Note: the PDK is modified. The flow below ran on IHP SG13G2 with a modified .lib file, in which the cells' delays, pin capacitances and power were randomly rescaled. The results are therefore not those of the original IHP SG13G2. The other PDK files (.lef, .gds, wire RC) are unchanged.

[src/rtl/mem_arbiter.sv]
// Shares the SPI memory engine between fetch and data ports.
// Decodes addresses, arbitrates, sequences and times out transactions.
module mem_arbiter #(
  parameter int STARVE_LIMIT   = 4,
  parameter int TIMEOUT_CYCLES = 1024
) (
  input  logic        clk,
  input  logic        rst_n,
  input  logic        instr_req,
  input  logic [31:0] instr_addr,
  output logic        instr_ready,
  output logic [31:0] instr_data,
  output logic        instr_err,
  input  logic        mem_re,
  input  logic        mem_we,
  input  logic [31:0] mem_addr,
  input  logic [31:0] mem_wdata,
  output logic        mem_ready,
  output logic [31:0] mem_rdata,
  output logic        mem_err,
  output logic        be_req,
  output logic        be_flash,
  output logic        be_we,
  output logic [23:0] be_addr,
  output logic [31:0] be_wdata,
  input  logic        be_done,
  input  logic [31:0] be_rdata,
  output logic        be_abort
);

  localparam logic [1:0] S_IDLE  = 2'd0;
  localparam logic [1:0] S_ISSUE = 2'd1;
  localparam logic [1:0] S_WAIT  = 2'd2;
  localparam logic [1:0] S_RESP  = 2'd3;

  localparam logic [3:0]  SL_MAX   = 4'(STARVE_LIMIT);
  localparam logic [15:0] TMO_LAST = 16'(TIMEOUT_CYCLES - 1);

  logic [1:0]  state;
  logic [3:0]  streak;
  logic [15:0] tmo;
  logic        own_d;

  logic mem_req;
  logic pick_i;
  logic pick_d;
  logic i_ok;
  logic d_ok;
  logic unused_addr;

  assign unused_addr = ^{instr_addr[27:24], mem_addr[27:24]};

  // Winner selection and address-map legality for the current requests.
  always_comb begin
    mem_req = mem_re | mem_we;
    pick_i  = instr_req && (!mem_req || streak == SL_MAX);
    pick_d  = mem_req && !pick_i;
    i_ok    = instr_addr[31:28] == 4'h8;
    d_ok    = mem_addr[31:28] == 4'h0;
  end

  // Transaction sequencer: IDLE -> ISSUE -> WAIT -> RESP, with all
  // handshake outputs registered so each pulse lasts exactly one cycle.
  always_ff @(posedge clk) begin
    if (!rst_n) begin
      state       <= S_IDLE;
      streak      <= 4'd0;
      tmo         <= 16'd0;
      own_d       <= 1'b0;
      instr_ready <= 1'b0;
      instr_data  <= 32'h0;
      instr_err   <= 1'b0;
      mem_ready   <= 1'b0;
      mem_rdata   <= 32'h0;
      mem_err     <= 1'b0;
      be_req      <= 1'b0;
      be_flash    <= 1'b0;
      be_we       <= 1'b0;
      be_addr     <= 24'h0;
      be_wdata    <= 32'h0;
      be_abort    <= 1'b0;
    end else begin
      be_req      <= 1'b0;
      be_abort    <= 1'b0;
      instr_ready <= 1'b0;
      instr_err   <= 1'b0;
      mem_ready   <= 1'b0;
      mem_err     <= 1'b0;
      case (state)
        S_IDLE: begin
          if (pick_i) begin
            streak <= 4'd0;
            own_d  <= 1'b0;
            if (i_ok) begin
              be_flash <= 1'b1;
              be_we    <= 1'b0;
              be_addr  <= instr_addr[23:0];
              be_wdata <= 32'h0;
              be_req   <= 1'b1;
              state    <= S_ISSUE;
            end else begin
              instr_ready <= 1'b1;
              instr_err   <= 1'b1;
              state       <= S_RESP;
            end
          end else if (pick_d) begin
            streak <= instr_req ? streak + 4'd1 : 4'd0;
            own_d  <= 1'b1;
            if (d_ok) begin
              be_flash <= 1'b0;
              be_we    <= mem_we;
              be_addr  <= mem_addr[23:0];
              be_wdata <= mem_wdata;
              be_req   <= 1'b1;
              state    <= S_ISSUE;
            end else begin
              mem_ready <= 1'b1;
              mem_err   <= 1'b1;
              state     <= S_RESP;
            end
          end else begin
            streak <= 4'd0;
          end
        end
        S_ISSUE: begin
          tmo   <= 16'd0;
          state <= S_WAIT;
        end
        S_WAIT: begin
          if (be_done) begin
            state <= S_RESP;
            if (own_d) begin
              mem_ready <= 1'b1;
              if (!be_we) mem_rdata <= be_rdata;
            end else begin
              instr_ready <= 1'b1;
              instr_data  <= be_rdata;
            end
          end else if (tmo == TMO_LAST) begin
            be_abort <= 1'b1;
            state    <= S_RESP;
            if (own_d) begin
              mem_ready <= 1'b1;
              mem_err   <= 1'b1;
            end else begin
              instr_ready <= 1'b1;
              instr_err   <= 1'b1;
            end
          end else begin
            tmo <= tmo + 16'd1;
          end
        end
        default: begin
          state <= S_IDLE;
        end
      endcase
    end
  end

endmodule
[config.mk]
export PLATFORM = ihp-sg13g2
export DESIGN_NAME = mem_arbiter
export DESIGN_NICKNAME = d
export VERILOG_FILES = /design/src/rtl/mem_arbiter.sv
export SDC_FILE = /design/constraint.sdc
export NUM_CORES = 1
export LEC_CHECK = 0
export ABC_AREA = 0
export ABC_CLOCK_PERIOD_IN_PS = 1700
export BUFFER_PORTS_ARGS = -buffer_cell sg13g2_buf_2
export CAP_MARGIN = 20
export CORE_MARGIN = 30
export CORE_UTILIZATION = 52
export DETAILED_ROUTE_END_ITERATION = 8
export LIB_FILES = /design/modified/sg13g2_stdcell_typ_1p20V_25C.lib
export PLACE_DENSITY_LB_ADDON = 0.15
export SLEW_MARGIN = 30
export SYNTH_ARGS = -nofsm -noshare
export SYNTH_HDL_FRONTEND = slang
export SYNTH_SLANG_ARGS = --single-unit
[constraint.sdc]
create_clock -name clk -period 1.7 [get_ports clk]
set_clock_uncertainty 0.05 [all_clocks]
set_input_delay 0.255 -clock clk [delete_from_list [all_inputs] [get_ports clk]]
set_output_delay 0.255 -clock clk [all_outputs]
set_load 0.01 [all_outputs]
[ihp-sg13g2_excerpts/config.mk]
# From ihp-sg13g2/config.mk (excerpt)
# A value set with ?= is a default, which the design's own settings replace.
export DONT_USE_CELLS += \
sg13g2_lgcp_1 \
sg13g2_sighold \
sg13g2_slgcp_1 \
sg13g2_dfrbp_2
export IO_PLACER_V ?= Metal2
export IO_PLACER_H ?= Metal3
export MIN_ROUTING_LAYER    ?= Metal2
export MAX_ROUTING_LAYER    ?= Metal5
[ihp-sg13g2_excerpts/tech.lef]
# From ihp-sg13g2/lef/sg13g2_tech.lef (excerpt)
LAYER Metal2
  TYPE ROUTING ;
  DIRECTION VERTICAL ;
  PITCH 0.48 ;
  WIDTH 0.20 ;
END Metal2
LAYER Metal3
  TYPE ROUTING ;
  DIRECTION HORIZONTAL ;
  PITCH 0.42 ;
  WIDTH 0.20 ;
END Metal3
LAYER Metal4
  TYPE ROUTING ;
  DIRECTION VERTICAL ;
  PITCH 0.48 ;
  WIDTH 0.20 ;
END Metal4
LAYER Metal5
  TYPE ROUTING ;
  DIRECTION HORIZONTAL ;
  PITCH 0.42 ;
  WIDTH 0.20 ;
END Metal5
# From ihp-sg13g2/lef/sg13g2_stdcell.lef (excerpt)
SITE CoreSite
  CLASS CORE ;
  SIZE 0.48 BY 3.78 ;
END CoreSite
[ihp-sg13g2_excerpts/setRC.tcl]
# From ihp-sg13g2/setRC.tcl (excerpt)
# Resistance in kohm and capacitance in pF, per um of wire. Final timing uses extracted values instead.
set_layer_rc -layer Metal2 -resistance 2.53519E-03 -capacitance 1.69121E-04
set_layer_rc -layer Metal3 -resistance 1.54329E-03 -capacitance 1.82832E-04
set_layer_rc -layer Metal4 -resistance 6.31424E-04 -capacitance 1.66454E-04
set_layer_rc -layer Metal5 -resistance 6.84051E-04 -capacitance 8.57431E-05
set_wire_rc -signal -resistance 2.07259E-03 -capacitance 1.73072E-04
set_wire_rc -clock -resistance 2.48603E-03 -capacitance 1.44812E-04
[ihp-sg13g2_excerpts/modified/cells.lib]
/* modified .lib (not the original values) */
/* Excerpt of the modified library that the flow read. Cells: for some kinds of gate, the type with
   the most instances after synthesis of run 1. Some cells of the worst setup path after layout of
   run 1 are included. Some of that path's arcs have their delay table, with only the index points
   near the path's slews and loads. The other tables are samples, cut to their first index points.
   Everything else is left out. */
/* /design/modified/sg13g2_stdcell_typ_1p20V_25C.lib (modified) */
library (sg13g2_stdcell_typ_1p20V_25C) {
  delay_model : table_lookup;
  capacitive_load_unit (1,pf);
  leakage_power_unit : "1pW";
  time_unit : "1ns";
  voltage_unit : "1V";
  input_threshold_pct_fall : 50;
  input_threshold_pct_rise : 50;
  nom_voltage : 1.2;
  output_threshold_pct_fall : 50;
  output_threshold_pct_rise : 50;
  slew_lower_threshold_pct_fall : 20;
  slew_lower_threshold_pct_rise : 20;
  slew_upper_threshold_pct_fall : 80;
  slew_upper_threshold_pct_rise : 80;
  power_lut_template (POWER_7x7ds1) {
    variable_1 : input_transition_time;
    variable_2 : total_output_net_capacitance;
  }
  lu_table_template (TIMING_DELAY_7x7ds1) {
    variable_1 : input_net_transition;
    variable_2 : total_output_net_capacitance;
  }
  power_lut_template (passive_POWER_7x1ds1) {
    variable_1 : input_transition_time;
  }
  cell (sg13g2_a21oi_1) {
    area : 9.072;
    cell_leakage_power : 162.557;
    pin (Y) {
      direction : "output";
      function : "!((A1*A2)+B1)";
      max_capacitance : 0.3;
      timing () {
        related_pin : "A1";
        timing_sense : negative_unate;
        timing_type : combinational;
        cell_rise (TIMING_DELAY_7x7ds1) {
          index_1 ("0.0186, 0.0966");
          index_2 ("0.001, 0.0234, 0.039");
          values ( \
            "0.050663, 0.192999, 0.290235", \
            "0.0784596, 0.228055, 0.325749" \
          );
        }
      }
    }
    pin (A1) {
      direction : "input";
      capacitance : 0.00217002;
      rise_capacitance : 0.00214986;
      fall_capacitance : 0.00219018;
    }
    pin (A2) {
      direction : "input";
      capacitance : 0.00219563;
      rise_capacitance : 0.00222899;
      fall_capacitance : 0.00216228;
    }
    pin (B1) {
      direction : "input";
      capacitance : 0.00207237;
      rise_capacitance : 0.00212314;
      fall_capacitance : 0.00202161;
    }
  }
  cell (sg13g2_and2_1) {
    area : 9.072;
    cell_leakage_power : 291.733;
    pin (X) {
      direction : "output";
      function : "(A*B)";
      max_capacitance : 0.3;
      timing () {
        related_pin : "A";
        timing_sense : positive_unate;
        timing_type : combinational;
        cell_rise (TIMING_DELAY_7x7ds1) {
          index_1 ("0.0186, 0.0966, 0.174");
          index_2 ("0.001, 0.0234, 0.039");
          values ( \
            "0.0609937, 0.124275, 0.164482", \
            "0.0906082, 0.154785, 0.194922", \
            "0.110042, 0.174979, 0.215324" \
          );
        }
      }
    }
    pin (A) {
      direction : "input";
      capacitance : 0.00239001;
      rise_capacitance : 0.00239171;
      fall_capacitance : 0.0023883;
    }
    pin (B) {
      direction : "input";
      capacitance : 0.00238395;
      rise_capacitance : 0.00243413;
      fall_capacitance : 0.00233378;
    }
  }
  cell (sg13g2_buf_1) {
    area : 7.2576;
    cell_leakage_power : 250.42;
    pin (X) {
      direction : "output";
      function : "A";
      max_capacitance : 0.3;
      timing () {
        related_pin : "A";
        timing_sense : positive_unate;
        timing_type : combinational;
        cell_rise (TIMING_DELAY_7x7ds1) {
          index_1 ("0.0186, 0.0966");
          index_2 ("0.0234, 0.039, 0.0648, 0.108");
          values ( \
            "0.100324, 0.138235, 0.200813, 0.305343", \
            "0.129828, 0.167801, 0.23028, 0.334971" \
          );
        }
      }
    }
    pin (A) {
      direction : "input";
      capacitance : 0.00224076;
      rise_capacitance : 0.0022698;
      fall_capacitance : 0.00221171;
    }
  }
  cell (sg13g2_dfrbpq_1) {
    area : 48.9888;
    cell_leakage_power : 1235.45;
    pin (Q) {
      direction : "output";
      function : "IQ";
      max_capacitance : 0.3;
      timing () {
        related_pin : "CLK";
        timing_sense : non_unate;
        timing_type : rising_edge;
        cell_fall (TIMING_DELAY_7x7ds1) {
          index_1 ("0.0186, 0.0966");
          index_2 ("0.001, 0.0234");
          values ( \
            "0.157371, 0.2133", \
            "0.195732, 0.25179" \
          );
        }
      }
    }
    pin (CLK) {
      direction : "input";
      capacitance : 0.0026035;
      rise_capacitance : 0.00279119;
      fall_capacitance : 0.00238453;
      internal_power () {
        rise_power (passive_POWER_7x1ds1) {
          index_1 ("0.0186, 0.0966, 0.174");
          values ( \
            "0.00905838, 0.00874161, 0.00876326" \
          );
        }
      }
    }
    pin (D) {
      direction : "input";
      capacitance : 0.00133444;
      rise_capacitance : 0.00132496;
      fall_capacitance : 0.00134394;
    }
    pin (RESET_B) {
      direction : "input";
      capacitance : 0.00478146;
      rise_capacitance : 0.00479079;
      fall_capacitance : 0.00477368;
    }
    ff (IQ,IQN) {
      clear : "RESET_B'";
      clocked_on : "CLK";
      next_state : "D";
    }
  }
  cell (sg13g2_inv_1) {
    area : 5.4432;
    cell_leakage_power : 152.468;
    pin (Y) {
      direction : "output";
      function : "!(A)";
      max_capacitance : 0.3;
      timing () {
        related_pin : "A";
        timing_sense : negative_unate;
        timing_type : combinational;
        cell_rise (TIMING_DELAY_7x7ds1) {
          index_1 ("0.0186, 0.0966, 0.174");
          index_2 ("0.001, 0.0234, 0.039");
          values ( \
            "0.0281736, 0.116309, 0.175548", \
            "0.0545718, 0.174509, 0.236109", \
            "0.0677592, 0.220611, 0.289395" \
          );
        }
      }
    }
    pin (A) {
      direction : "input";
      capacitance : 0.00295347;
      rise_capacitance : 0.00300678;
      fall_capacitance : 0.00290018;
    }
  }
  cell (sg13g2_mux2_1) {
    area : 18.144;
    cell_leakage_power : 620.774;
    pin (X) {
      direction : "output";
      function : "(!S*A0)+(S*A1)";
      max_capacitance : 0.3;
      timing () {
        related_pin : "A0";
        timing_sense : positive_unate;
        timing_type : combinational;
        cell_rise (TIMING_DELAY_7x7ds1) {
          index_1 ("0.0186, 0.0966, 0.174");
          index_2 ("0.001, 0.0234");
          values ( \
            "0.0769849, 0.1458", \
            "0.111591, 0.18073", \
            "0.13514, 0.20515" \
          );
        }
      }
    }
    pin (A0) {
      direction : "input";
      capacitance : 0.0020298;
      rise_capacitance : 0.0020608;
      fall_capacitance : 0.0019988;
    }
    pin (A1) {
      direction : "input";
      capacitance : 0.00210577;
      rise_capacitance : 0.00213664;
      fall_capacitance : 0.00207489;
    }
    pin (S) {
      direction : "input";
      capacitance : 0.00368673;
      rise_capacitance : 0.00372051;
      fall_capacitance : 0.00365294;
    }
  }
  cell (sg13g2_nand2_1) {
    area : 7.2576;
    cell_leakage_power : 155.179;
    pin (Y) {
      direction : "output";
      function : "!(A*B)";
      max_capacitance : 0.3;
      internal_power () {
        related_pin : "B";
        rise_power (POWER_7x7ds1) {
          index_1 ("0.0186, 0.0966");
          index_2 ("0.001, 0.0234, 0.039");
          values ( \
            "0.00178388, 0.0019188, 0.00189623", \
            "0.00164437, 0.00179431, 0.00179907" \
          );
        }
      }
    }
    pin (A) {
      direction : "input";
      capacitance : 0.00274163;
      rise_capacitance : 0.00278126;
      fall_capacitance : 0.00270201;
    }
    pin (B) {
      direction : "input";
      capacitance : 0.00282921;
      rise_capacitance : 0.00294123;
      fall_capacitance : 0.00271719;
    }
  }
  cell (sg13g2_nand3b_1) {
    area : 12.7008;
    pin (Y) {
      direction : "output";
      function : "!(!A_N*B*C)";
      max_capacitance : 0.3;
      timing () {
        related_pin : "B";
        timing_sense : negative_unate;
        timing_type : combinational;
        cell_rise (TIMING_DELAY_7x7ds1) {
          index_1 ("0.0966, 0.174");
          index_2 ("0.001, 0.0234");
          values ( \
            "0.0661632, 0.158469", \
            "0.083854, 0.198957" \
          );
        }
      }
    }
    pin (A_N) {
      direction : "input";
      capacitance : 0.00211143;
      rise_capacitance : 0.00213989;
      fall_capacitance : 0.00208296;
    }
    pin (B) {
      direction : "input";
      capacitance : 0.00282444;
      rise_capacitance : 0.00292485;
      fall_capacitance : 0.00272401;
    }
    pin (C) {
      direction : "input";
      capacitance : 0.00284035;
      rise_capacitance : 0.00295559;
      fall_capacitance : 0.0027251;
    }
  }
  cell (sg13g2_nor4_1) {
    area : 10.8864;
    cell_leakage_power : 157.624;
    pin (Y) {
      direction : "output";
      function : "!(A+B+C+D)";
      max_capacitance : 0.3;
    }
    pin (A) {
      direction : "input";
      capacitance : 0.00298675;
      rise_capacitance : 0.0029524;
      fall_capacitance : 0.00302109;
    }
    pin (B) {
      direction : "input";
      capacitance : 0.003003;
      rise_capacitance : 0.00299387;
      fall_capacitance : 0.00301212;
    }
    pin (C) {
      direction : "input";
      capacitance : 0.00297233;
      rise_capacitance : 0.00298617;
      fall_capacitance : 0.00295848;
    }
    pin (D) {
      direction : "input";
      capacitance : 0.00283259;
      rise_capacitance : 0.00292446;
      fall_capacitance : 0.00274073;
    }
  }
  cell (sg13g2_nor4_2) {
    area : 21.7728;
    pin (Y) {
      direction : "output";
      function : "!(A+B+C+D)";
      max_capacitance : 0.6;
      timing () {
        related_pin : "A";
        timing_sense : negative_unate;
        timing_type : combinational;
        cell_rise (TIMING_DELAY_7x7ds1) {
          index_1 ("0.0966, 0.174");
          index_2 ("0.001, 0.0468");
          values ( \
            "0.226856, 0.684119", \
            "0.254501, 0.716546" \
          );
        }
      }
    }
    pin (A) {
      direction : "input";
      capacitance : 0.00575888;
      rise_capacitance : 0.00569235;
      fall_capacitance : 0.0058254;
    }
    pin (B) {
      direction : "input";
      capacitance : 0.00571716;
      rise_capacitance : 0.00569981;
      fall_capacitance : 0.0057345;
    }
    pin (C) {
      direction : "input";
      capacitance : 0.00567206;
      rise_capacitance : 0.00570015;
      fall_capacitance : 0.00564397;
    }
    pin (D) {
      direction : "input";
      capacitance : 0.00553397;
      rise_capacitance : 0.00571868;
      fall_capacitance : 0.00534926;
    }
  }
  cell (sg13g2_o21ai_1) {
    area : 9.072;
    cell_leakage_power : 222.886;
    pin (Y) {
      direction : "output";
      function : "!((A1+A2)*B1)";
      max_capacitance : 0.3;
      timing () {
        related_pin : "A2";
        timing_sense : negative_unate;
        timing_type : combinational;
        cell_fall (TIMING_DELAY_7x7ds1) {
          index_1 ("0.0186, 0.0966, 0.174, 0.3294");
          index_2 ("0.001, 0.0234");
          values ( \
            "0.052692, 0.179122", \
            "0.0838379, 0.226113", \
            "0.100864, 0.264854", \
            "0.121004, 0.32724" \
          );
        }
      }
      internal_power () {
        related_pin : "B1";
        rise_power (POWER_7x7ds1) {
          index_1 ("0.0186, 0.0966, 0.174");
          index_2 ("0.001, 0.0234, 0.039");
          values ( \
            "0.00108747, 0.00141724, 0.00141235", \
            "0.000988987, 0.00126568, 0.00129071", \
            "0.0010842, 0.0011728, 0.00126035" \
          );
        }
      }
    }
    pin (A1) {
      direction : "input";
      capacitance : 0.00256238;
      rise_capacitance : 0.00263278;
      fall_capacitance : 0.00249198;
    }
    pin (A2) {
      direction : "input";
      capacitance : 0.00253886;
      rise_capacitance : 0.00268093;
      fall_capacitance : 0.00239678;
    }
    pin (B1) {
      direction : "input";
      capacitance : 0.00243932;
      rise_capacitance : 0.00250771;
      fall_capacitance : 0.00237093;
    }
  }
  cell (sg13g2_or2_1) {
    area : 9.072;
    pin (X) {
      direction : "output";
      function : "(A+B)";
      max_capacitance : 0.3;
      timing () {
        related_pin : "A";
        timing_sense : positive_unate;
        timing_type : combinational;
        cell_fall (TIMING_DELAY_7x7ds1) {
          index_1 ("0.0186, 0.0966, 0.174");
          index_2 ("0.001, 0.0234");
          values ( \
            "0.143729, 0.243933", \
            "0.189236, 0.290715", \
            "0.221022, 0.325109" \
          );
        }
      }
    }
    pin (A) {
      direction : "input";
      capacitance : 0.00170344;
      rise_capacitance : 0.00169692;
      fall_capacitance : 0.00170995;
    }
    pin (B) {
      direction : "input";
      capacitance : 0.00158501;
      rise_capacitance : 0.00162078;
      fall_capacitance : 0.00154924;
    }
  }
  cell (sg13g2_or3_1) {
    area : 12.7008;
    cell_leakage_power : 226.777;
    pin (X) {
      direction : "output";
      function : "(A+B+C)";
      max_capacitance : 0.3;
    }
    pin (A) {
      direction : "input";
      capacitance : 0.00179002;
      rise_capacitance : 0.00179732;
      fall_capacitance : 0.00178273;
    }
    pin (B) {
      direction : "input";
      capacitance : 0.00174406;
      rise_capacitance : 0.00176942;
      fall_capacitance : 0.00171871;
    }
    pin (C) {
      direction : "input";
      capacitance : 0.00165813;
      rise_capacitance : 0.00172458;
      fall_capacitance : 0.00159168;
    }
  }
  cell (sg13g2_tiehi) {
    area : 7.2576;
    cell_leakage_power : 81.8732;
    pin (L_HI) {
      direction : "output";
      function : "1";
    }
  }
  cell (sg13g2_xor2_1) {
    area : 14.5152;
    cell_leakage_power : 284.618;
    pin (X) {
      direction : "output";
      function : "(A^B)";
      max_capacitance : 0.3;
      timing () {
        related_pin : "A";
        timing_sense : non_unate;
        timing_type : combinational;
        cell_rise (TIMING_DELAY_7x7ds1) {
          index_1 ("0.0186, 0.0966, 0.174");
          index_2 ("0.001, 0.0234, 0.039");
          values ( \
            "0.0798676, 0.259307, 0.382205", \
            "0.118782, 0.304323, 0.427621", \
            "0.142596, 0.342217, 0.466547" \
          );
        }
      }
    }
    pin (A) {
      direction : "input";
      capacitance : 0.00517074;
      rise_capacitance : 0.00523229;
      fall_capacitance : 0.00510919;
    }
    pin (B) {
      direction : "input";
      capacitance : 0.00462205;
      rise_capacitance : 0.00469509;
      fall_capacitance : 0.00454901;
    }
  }
}
# results with the modified .lib
-- Yosys cells after proc, flatten, opt, wreduce, memory -nomap -nowiden
Cells that the tools add are included.
- register bits: 151
- bits in latches: 0
- memory bits (writable): 0
- bits in read-only memories: 0
- bits of input ports: 134
- output and inout port bits: 128
- word-level logic and storage cells: 104
- memories kept: 0
- add/subtract/negate cells: 2
- multiply operators: 0
- div/mod/pow operators: 0
- magnitude comparators: 0
- equality and inequality tests: 10
- shifts and indexed selects: 0
- mux-type cells: 53
- bitwise logic cells: 5
- reduce and logical (&&, ||, !) cells: 18
- operator list (operator ; number):
    $mux W32 ; 4
    $mux W24 ; 4
    $mux W16 ; 2
    $pmux W16 S2 ; 1
    $mux W1 ; 28
    $add A16 B1 Y16 const B ; 1
    $eq A16 B10 Y1 const B ; 1
    $mux W2 ; 6
    $mux W4 ; 3
    $pmux W1 S2 ; 4
    $reduce_and A4 Y1 ; 2
    $ne A3 B3 Y1 const B ; 2
    $pmux W2 S3 ; 1
    $reduce_and A2 Y1 ; 3
    $reduce_and A3 Y1 ; 2
    $reduce_bool A2 Y1 ; 3
    $add A4 B1 Y4 const B ; 1
    $eq A4 B3 Y1 const B ; 1
    $eq A4 B4 Y1 const B ; 1
    $logic_not A4 Y1 ; 1
    $ne A2 B2 Y1 const B ; 2
    $not A1 Y1 ; 4
    $reduce_or A3 Y1 ; 1
    $eq A2 B1 Y1 const B ; 1
    7 further kinds ; 9

-- Longest topological paths before layout
Gate-level depths: netlist of run 1.
- depth in word-level cells: 9
- mapped depth: 10
- mapped depth without buffers: 5

-- Worst setup path after synthesis of run 1
Ideal clock, no wire load.
- path type: in2reg
- from: input port instr_req
- to: register be_addr[4]
- setup time: 127 ps
- arrival: 1286 ps
- required time: 1523 ps
- setup slack: 237 ps
- cell stages on the path: 10
- path buffers: 5
- cell sequence: buf_4 > nor3_1 > buf_2 > nor4_2 > buf_2 > nand3_1 > nor2b_1 > buf_4 > buf_8 > a21oi_2
- longest elaborated chain between the ends: 5
- elaborated cells on any way between the ends: 8
- those cells by class: eq/ne (1); mux (1); reduce/logical (6)
- RTL lines (what ; RTL line ; source):
    start, declared ; 9 ; input logic instr_req,
    $logic_and A1 B1 Y1 * ; 56 ; pick_i = instr_req && (!mem_req || streak == SL_MAX);
    $logic_not A1 Y1 ; 57 ; pick_d = mem_req && !pick_i;
    $logic_and A1 B1 Y1 ; 57 ;
    $reduce_bool A2 Y1 (no line) ; -- ;
    $reduce_and A4 Y1 (no line) ; -- ;
    end signal, assigned ; 97 ; be_addr <= instr_addr[23:0];
    end signal, assigned ; 112 ; be_addr <= mem_addr[23:0];
    end, declared ; 24 ; output logic [23:0] be_addr,
Every way passes the cells marked *; elsewhere a longest branch is shown, timed or not.
A chain may end at the register's enable or synchronous reset.

-- Worst setup path in the final report of run 1
- from: register state[1]
- to: register be_wdata[2]
- longest elaborated chain between the ends: 2
- RTL lines (what ; RTL line ; source):
    start, declared ; 39 ; logic [1:0] state;
    start signal, assigned ; 66 ; state <= S_IDLE;
    start signal, assigned ; 100 ; state <= S_ISSUE;
    start signal, assigned ; 104 ; state <= S_RESP;
    $logic_not A2 Y1 ; 89 ; case (state)
    $reduce_and A4 Y1 (no line) ; -- ;
    end signal, assigned ; 113 ; be_wdata <= mem_wdata;
    end, declared ; 25 ; output logic [31:0] be_wdata,
Every way passes these cells.

-- Cells and area after synthesis of run 1, for the excerpt's cell types
- cells by type (library cell ; number ; area of all instances (µm²)):
    dfrbpq_1 ; 151 ; 7397.3
    nand2_1 ; 112 ; 812.9
    o21ai_1 ; 99 ; 898.1
    inv_1 ; 90 ; 489.9
    a21oi_1 ; 81 ; 734.8
    buf_1 ; 52 ; 377.4
    nor4_1 ; 27 ; 293.9
    xor2_1 ; 9 ; 130.6
    and2_1 ; 9 ; 81.6
    nor4_2 ; 4 ; 87.1
    or3_1 ; 4 ; 50.8
    or2_1 ; 3 ; 27.2
    mux2_1 ; 2 ; 36.3
    nand3b_1 ; 2 ; 25.4
    tiehi ; 1 ; 7.3
    types not in the excerpt (18) ; 198 ; 2061.1
    total ; 844 ; 13511.8

-- Cell delays on the worst setup path of the routed design of run 1
Extracted parasitics: loads include the wires, and delays are computed at the effective capacitance, not at the whole load.
- path type: reg2reg
- clock arrival at the launching flip-flop: 0.3037 ns
- arc by arc (library cell ; pins ; edge in and out ; input wire delay (ns) ; input transition (ns) ; fanout ; output load (pF) ; cell delay (ns) ; output arrival (ns)):
    dfrbpq_1 ; CLK to Q ; rise to fall ; 0.0000 ; 0.0231 ; 3 ; 0.0088 ; 0.1789 ; 0.4826
    or2_1 ; A to X ; fall to fall ; 0.0000 ; 0.0364 ; 2 ; 0.0167 ; 0.2243 ; 0.7070
    nor4_2 ; A to Y ; fall to rise ; 0.0003 ; 0.1049 ; 3 ; 0.0101 ; 0.3211 ; 1.0284
    nand3_1 ; C to Y ; rise to fall ; 0.0001 ; 0.2467 ; 2 ; 0.0057 ; 0.1677 ; 1.1962
    nand3b_1 ; B to Y ; fall to rise ; 0.0000 ; 0.1051 ; 1 ; 0.0054 ; 0.0868 ; 1.2831
    buf_4 ; A to X ; rise to rise ; 0.0001 ; 0.0642 ; 2 ; 0.0234 ; 0.0987 ; 1.3818
    buf_4 ; A to X ; rise to rise ; 0.0007 ; 0.0353 ; 4 ; 0.0158 ; 0.0800 ; 1.4625
    buf_1 ; A to X ; rise to rise ; 0.0001 ; 0.0287 ; 8 ; 0.0402 ; 0.1446 ; 1.6071
    o21ai_1 ; A2 to Y ; rise to fall ; 0.0004 ; 0.1468 ; 1 ; 0.0036 ; 0.1127 ; 1.7202
- arrival: 1.7202 ns
- required time: 1.8328 ns
- setup slack: 0.1125 ns

# results with the modified .lib
==> results of run 1 <==
critical path, delay by kind of cell, from the launching register on:
family | cells | cell delay (ns)
simple gates | 4 | 0.80
buf+inv | 3 | 0.32
flops | 1 | 0.18
compound gates | 1 | 0.11
final timing paths:
check / end / startpoint / slack [ns]
setup reg to reg: be_wdata[2] / state[1] / 0.11
hold reg to reg: be_addr[1] / be_addr[1] / 0.26
setup / recovery: be_wdata[2] / state[1] / 0.11
hold / removal: be_wdata[22] / mem_wdata[22] / 0.05
cell usage after synthesis, drive strengths merged:
library cell,count,share of area (%)
and4,4,0.43
nor2b,5,0.36
tiehi,1,0.054
nand3,41,2.8
a21oi,101,7.6
a21o,3,0.28
or2,3,0.20
nand3b,2,0.19
and2,9,0.60
nand2b,37,2.5
xnor2,1,0.11
nor2,24,1.3
inv,90,3.6
mux2,2,0.27
or4,2,0.21
nand4,31,2.5
xor2,9,0.97
buf,73,4.7
nor4,31,2.8
o21ai,99,6.6
a22oi,2,0.16
dfrbpq,151,55
and3,2,0.19
nand2,112,6.0
nor3,5,0.34
or3,4,0.38
registers in the layout, summed over array words and instances (netlist names):
name / cells
be_abort: 1
be_addr: 24
be_flash: 1
be_req: 1
be_wdata: 32
be_we: 1
instr_data: 32
instr_err: 1
instr_ready: 1
mem_err: 1
mem_rdata: 32
mem_ready: 1
own_d: 1
state: 2
streak: 4
tmo: 16
logic make-up (layout without fill, tap and decap cells):
family / Yosys count / after routing / share of synthesized area [%]
flip-flops: 151 / 151 / 54.75
AND/OR/NAND/NOR: 312 / 312 / 20.81
AO/OA/AOI/OAI: 205 / 205 / 14.68
other: 1 / 151 / 0.05371
buffers and inverters: 163 / 521 / 8.366
XOR/XNOR: 10 / 10 / 1.074
multiplexers: 2 / 2 / 0.2686
report_power, final:
| part | switching (mW) | internal, mW |
|---|---|---|
| logic | 0.390 | 0.184 |
| clock network | 1.19 | 1.76 |
| registers | 0.0396 | 4.08 |
| total | 1.62 | 6.02 |
stage by stage:
step / setup WS, ns / std cells / instance area, um^2 / hold slack (ns)
5_1_grt: 0.006890 / 1352 / 18810 / 0.006778
4_1_cts: 0.03034 / 1348 / 18750 / 0.02482
3_5_place_dp: -0.09473 / 1290 / 17170 / 0.2495
3_3_place_gp: 0.03640 / 1289 / 17160 / 0.2424
2_1_floorplan: 0.2374 / 994 / 14600 / 0.2507
6_report: 0.1125 / 1352 / 18810 / 0.05131
routing by layer:
| layer | part of all wire, % | global-route usage, % |
|---|---|---|
| Metal5 | 0 | 0 |
| Metal3 | 47 | 15.18 |
| Metal4 | 2.2 | 0.2148 |
| Metal2 | 50 | 21.66 |
placed cells by master, fill, tap and decap left out:
cell and count:
a21o_1 3, a21oi_1 81, a21oi_2 20, a22oi_1 2, and2_1 9, and3_1 2, and4_1 4, buf_1 103
buf_16 16, buf_2 272, buf_4 4, buf_8 36, dfrbpq_1 151, inv_1 90, mux2_1 2, nand2_1 112
nand2b_1 37, nand3_1 41, nand3b_1 2, nand4_1 31, nor2_1 22, nor2_2 2, nor2b_1 3, nor2b_2 2
nor3_1 5, nor4_1 27, nor4_2 4, o21ai_1 99, or2_1 3, or3_1 4, or4_1 2, tiehi 151
xnor2_1 1, xor2_1 9
layout make-up:
class                      count  area share [%]
tie                          151           5.826
timing repair buffer         373           17.34
sequential                   151           39.32
inverter                      90           2.604
multi-input combinational    529           26.48
clock buffer                  58           8.430
what timing repair did:
item	CTS	global route
endpoints found under the setup margin	0	13
setup buffers	0	4
resized for setup	0	1
==> results.json, run 1 <==
{
  "ys.warnings.count": 1,
  "drt_iter0_markers": 337,
  "htreeDepth": 5,
  "grt.total_usage_pct": 9.098,
  "final_util_pct": 73.69,
  "die_w_um": 221.2,
  "via_count": 7067,
  "drc_errors": 0,
  "grt_pass1_vias": 7511,
  "crit_path_frequent_cell": "buf_4",
  "cp-start-kind": "flip-flop",
  "crit_path_max_incr_delay_ns": 0.32,
  "cts-root-buf": "buf_8",
  "r2r_cells": 8,
  "grt_pass1_wl_mm": 50.98,
  "yosysUniqueCellTypes": 33,
  "relSlewSlack_pct": 87.57,
  "cts_max_path_buffers": 3,
  "fin_crit_sh_pct": 93.38,
  "cp_max_fo": 8,
  "layout-drive-gt1-share_pct": 26.33,
  "grt_max_degree": 17,
  "drt-metal2-wl_mm": 17.03,
  "clkTransAtPathRegs_ns": 0.02,
  "antenna_found_initial": 0,
  "clock-sinks": 151,
  "hold_class": "in2reg",
  "start_util_pct": 52.93,
  "tightest_slew_ns": 0.3118,
  "n_fill_cell": 1193,
  "antenna_cells": 0,
  "fmax_mhz": 629.9,
  "cts_made_buffers": 49,
  "cap_violations": 0,
  "ys_seq_area_share_pct": 54.75,
  "setup_violations": 0,
  "area_growth_pct": 39.22,
  "fin_nets": 1479,
  "netlist_area_um2": 13510,
  "violations": "max-fanout violations",
  "regArea_um2": 7397,
  "multi_input_area_um2": 4981,
  "path_class": "reg2reg",
  "cts_hold_buffers": 0,
  "drv_fanout": 1,
  "avgRoutedWirePerCell_um": 24.98,
  "status": "complete, but fails checks",
  "cts_tree": "built",
  "vias_per_cell": 5.227,
  "power_mw": 7.640,
  "drtAntennaViolNets": 0,
  "crit_chain": "or2_1 -> nor4_2 -> nand3_1 -> nand3b_1 -> buf_4 -> buf_4 -> buf_1 -> o21ai_1",
  "slew_violations": 0,
  "io_pins": 262,
  "coreArea_um2": 25530,
  "worstPathRequired_ns": 1.83,
  "hold_viol": 0,
  "grt-ovfl-total": 0,
  "wl_mm": 33.77,
  "synth.ff_latch_count": 151,
  "fin_crit_ns": 1.587,
  "die_h_um": 221.2,
  "syn_avg_cell_area_um2": 16.01,
  "metal3_length_mm": 16.00,
  "taps": 0,
  "finalWeightedCongestion": 0.5849,
  "num_rows": 42,
  "wl_metal4_um": 733,
  "die_area_um2": 48930,
  "p_per_area_nw_per_um2": 406.2,
  "cp-end-kind": "flip-flop",
  "hpwlAfterDp_mm": 27.81,
  "portBuffers": 253,
  "syn_inst": 844,
  "fin_setup_tns_ns": 0,
  "p_leak_nw": 952.8,
  "worst_ir_drop_vdd_uv": 14610,
  "clock_latency_ns": 0.32,
  "rsz0062_at_grt": "no",
  "dr.pass1.iters": 5,
  "whs_path_depth": 3,
  "critPathSlowestCell": "nor4_2",
  "cp.arrival_ns": 1.72
}
(Power assumes the default switching activity.)
==> run 2, diff against run 1 <==
- CORE_UTILIZATION: 52 -> 40
- SKIP_LAST_GASP: unset -> 1
# results with the modified .lib
==> results.json, run 2 (same netlist as run 1, synthesis figures left out) <==
{
  "tightest_slew_ns": 0.3543,
  "worst_ir_drop_vdd_uv": 12070,
  "start_util_pct": 40.61,
  "cts_made_buffers": 49,
  "rsz0062_at_grt": "no",
  "clkTransAtPathRegs_ns": 0.02,
  "hold_class": "in2reg",
  "status": "complete, but fails checks",
  "fin_crit_ns": 1.551,
  "coreArea_um2": 33270,
  "relSlewSlack_pct": 85.87,
  "grt-ovfl-total": 0,
  "drt-metal2-wl_mm": 16.34,
  "drc_errors": 0,
  "fin_crit_sh_pct": 91.25,
  "die_area_um2": 59430,
  "antenna_cells": 0,
  "cts_max_path_buffers": 3,
  "wl_metal4_um": 479,
  "cp-start-kind": "flip-flop",
  "grt_pass1_wl_mm": 49.78,
  "dr.pass1.iters": 4,
  "taps": 0,
  "final_cell_mix": "buf_2 (274), dfrbpq_1 (151), tiehi (151)",
  "drt_iter0_markers": 335,
  "wl_mm": 33.96,
  "p_leak_nw": 1604,
  "path_class": "reg2reg",
  "layout-drive-gt1-share_pct": 26.58,
  "reg_top3": "be_wdata (32), instr_data (32), mem_rdata (32)",
  "p_per_area_nw_per_um2": 406.2,
  "n_fill_cell": 1907,
  "area_growth_pct": 39.14,
  "hpwlAfterDp_mm": 28.10,
  "fin_nets": 1474,
  "cp_max_fo": 5,
  "grt_max_degree": 17,
  "grt_pass1_vias": 7207,
  "via_count": 6859,
  "worstPathRequired_ns": 1.81,
  "drv_fanout": 1,
  "setup_violations": 0,
  "avgRoutedWirePerCell_um": 25.21,
  "final_util_pct": 56.51,
  "antenna_found_initial": 0,
  "hold_viol": 0,
  "htreeDepth": 5,
  "cp-end-kind": "flip-flop",
  "die_h_um": 243.8,
  "clock-sinks": 151,
  "io_pins": 262,
  "final_common_cell": "buf_2",
  "cts-root-buf": "buf_8",
  "cts_tree": "built",
  "fmax_mhz": 644.7,
  "power_mw": 7.637,
  "num_rows": 48,
  "vias_per_cell": 5.092,
  "clock_latency_ns": 0.31,
  "cp.arrival_ns": 1.67,
  "grt.total_usage_pct": 7.482,
  "cap_violations": 0,
  "metal3_length_mm": 17.15,
  "portBuffers": 253,
  "die_w_um": 243.8,
  "drtAntennaViolNets": 0,
  "violations": "max-fanout violations",
  "finalWeightedCongestion": 0.5805,
  "slew_violations": 0
}
run 2: stage by stage:
step           setup slack (ns)  area [um^2]  hold WS [ns]  cells  TNS [ns]
2_1_floorplan            0.2374        14600        0.2507    994         0
3_3_place_gp           -0.01835        17200        0.2475   1287   -0.1337
3_5_place_dp           -0.03802        17200        0.2505   1287   -0.4234
4_1_cts                 0.06918        18780       0.03420   1345         0
5_1_grt                 0.01076        18800       0.02334   1347         0
6_report                 0.1488        18800       0.06249   1347         0
run 2: power by group:
part / total [mW] / switching [mW] / internal, mW
clock: 2.95 / 1.19 / 1.76
sequential: 4.12 / 0.0391 / 4.08
combinational: 0.572 / 0.386 / 0.186
total: 7.64 / 1.61 / 6.02
run 2: cell type report:
cell class,instances,area [um^2],share of cell area (%)
tie,151,1096,5.829
clock buffer,58,1586,8.435
inverter,90,489.9,2.606
timing repair buffer,368,3255,17.31
sequential,151,7397,39.35
multi-input combinational,529,4977,26.47
run 2: timing repair:
action | CTS | global route
setup buffers | 0 | 2
gates resized for setup | 0 | 0
endpoints found under the setup margin | 0 | 32
hold buffers | 0 | 0
run 2: layer usage:
| metal | track usage, % | part of all wire (%) |
|---|---|---|
| Metal3 | 13.53 | 50 |
| Metal4 | 0.04423 | 1.4 |
| Metal2 | 16.62 | 48 |
| Metal5 | 0 | 0 |
run 2: worst paths after layout:
check                 from            to  slack (ns)  cells after the start
max                tmo[10]       mem_err        0.15                      5
min          mem_wdata[16]  be_wdata[16]        0.06                      3
max reg2reg        tmo[10]       mem_err        0.15                      5
min reg2reg     be_addr[0]    be_addr[0]        0.26                      2
run 2: worst max-delay path, cell delays in order, from the launching register on:
cell and delay (ns):
dfrbpq_1 0.21, nor4_2 0.31, nand2_1 0.20, nor4_2 0.35
a22oi_1 0.17, nor2_1 0.12
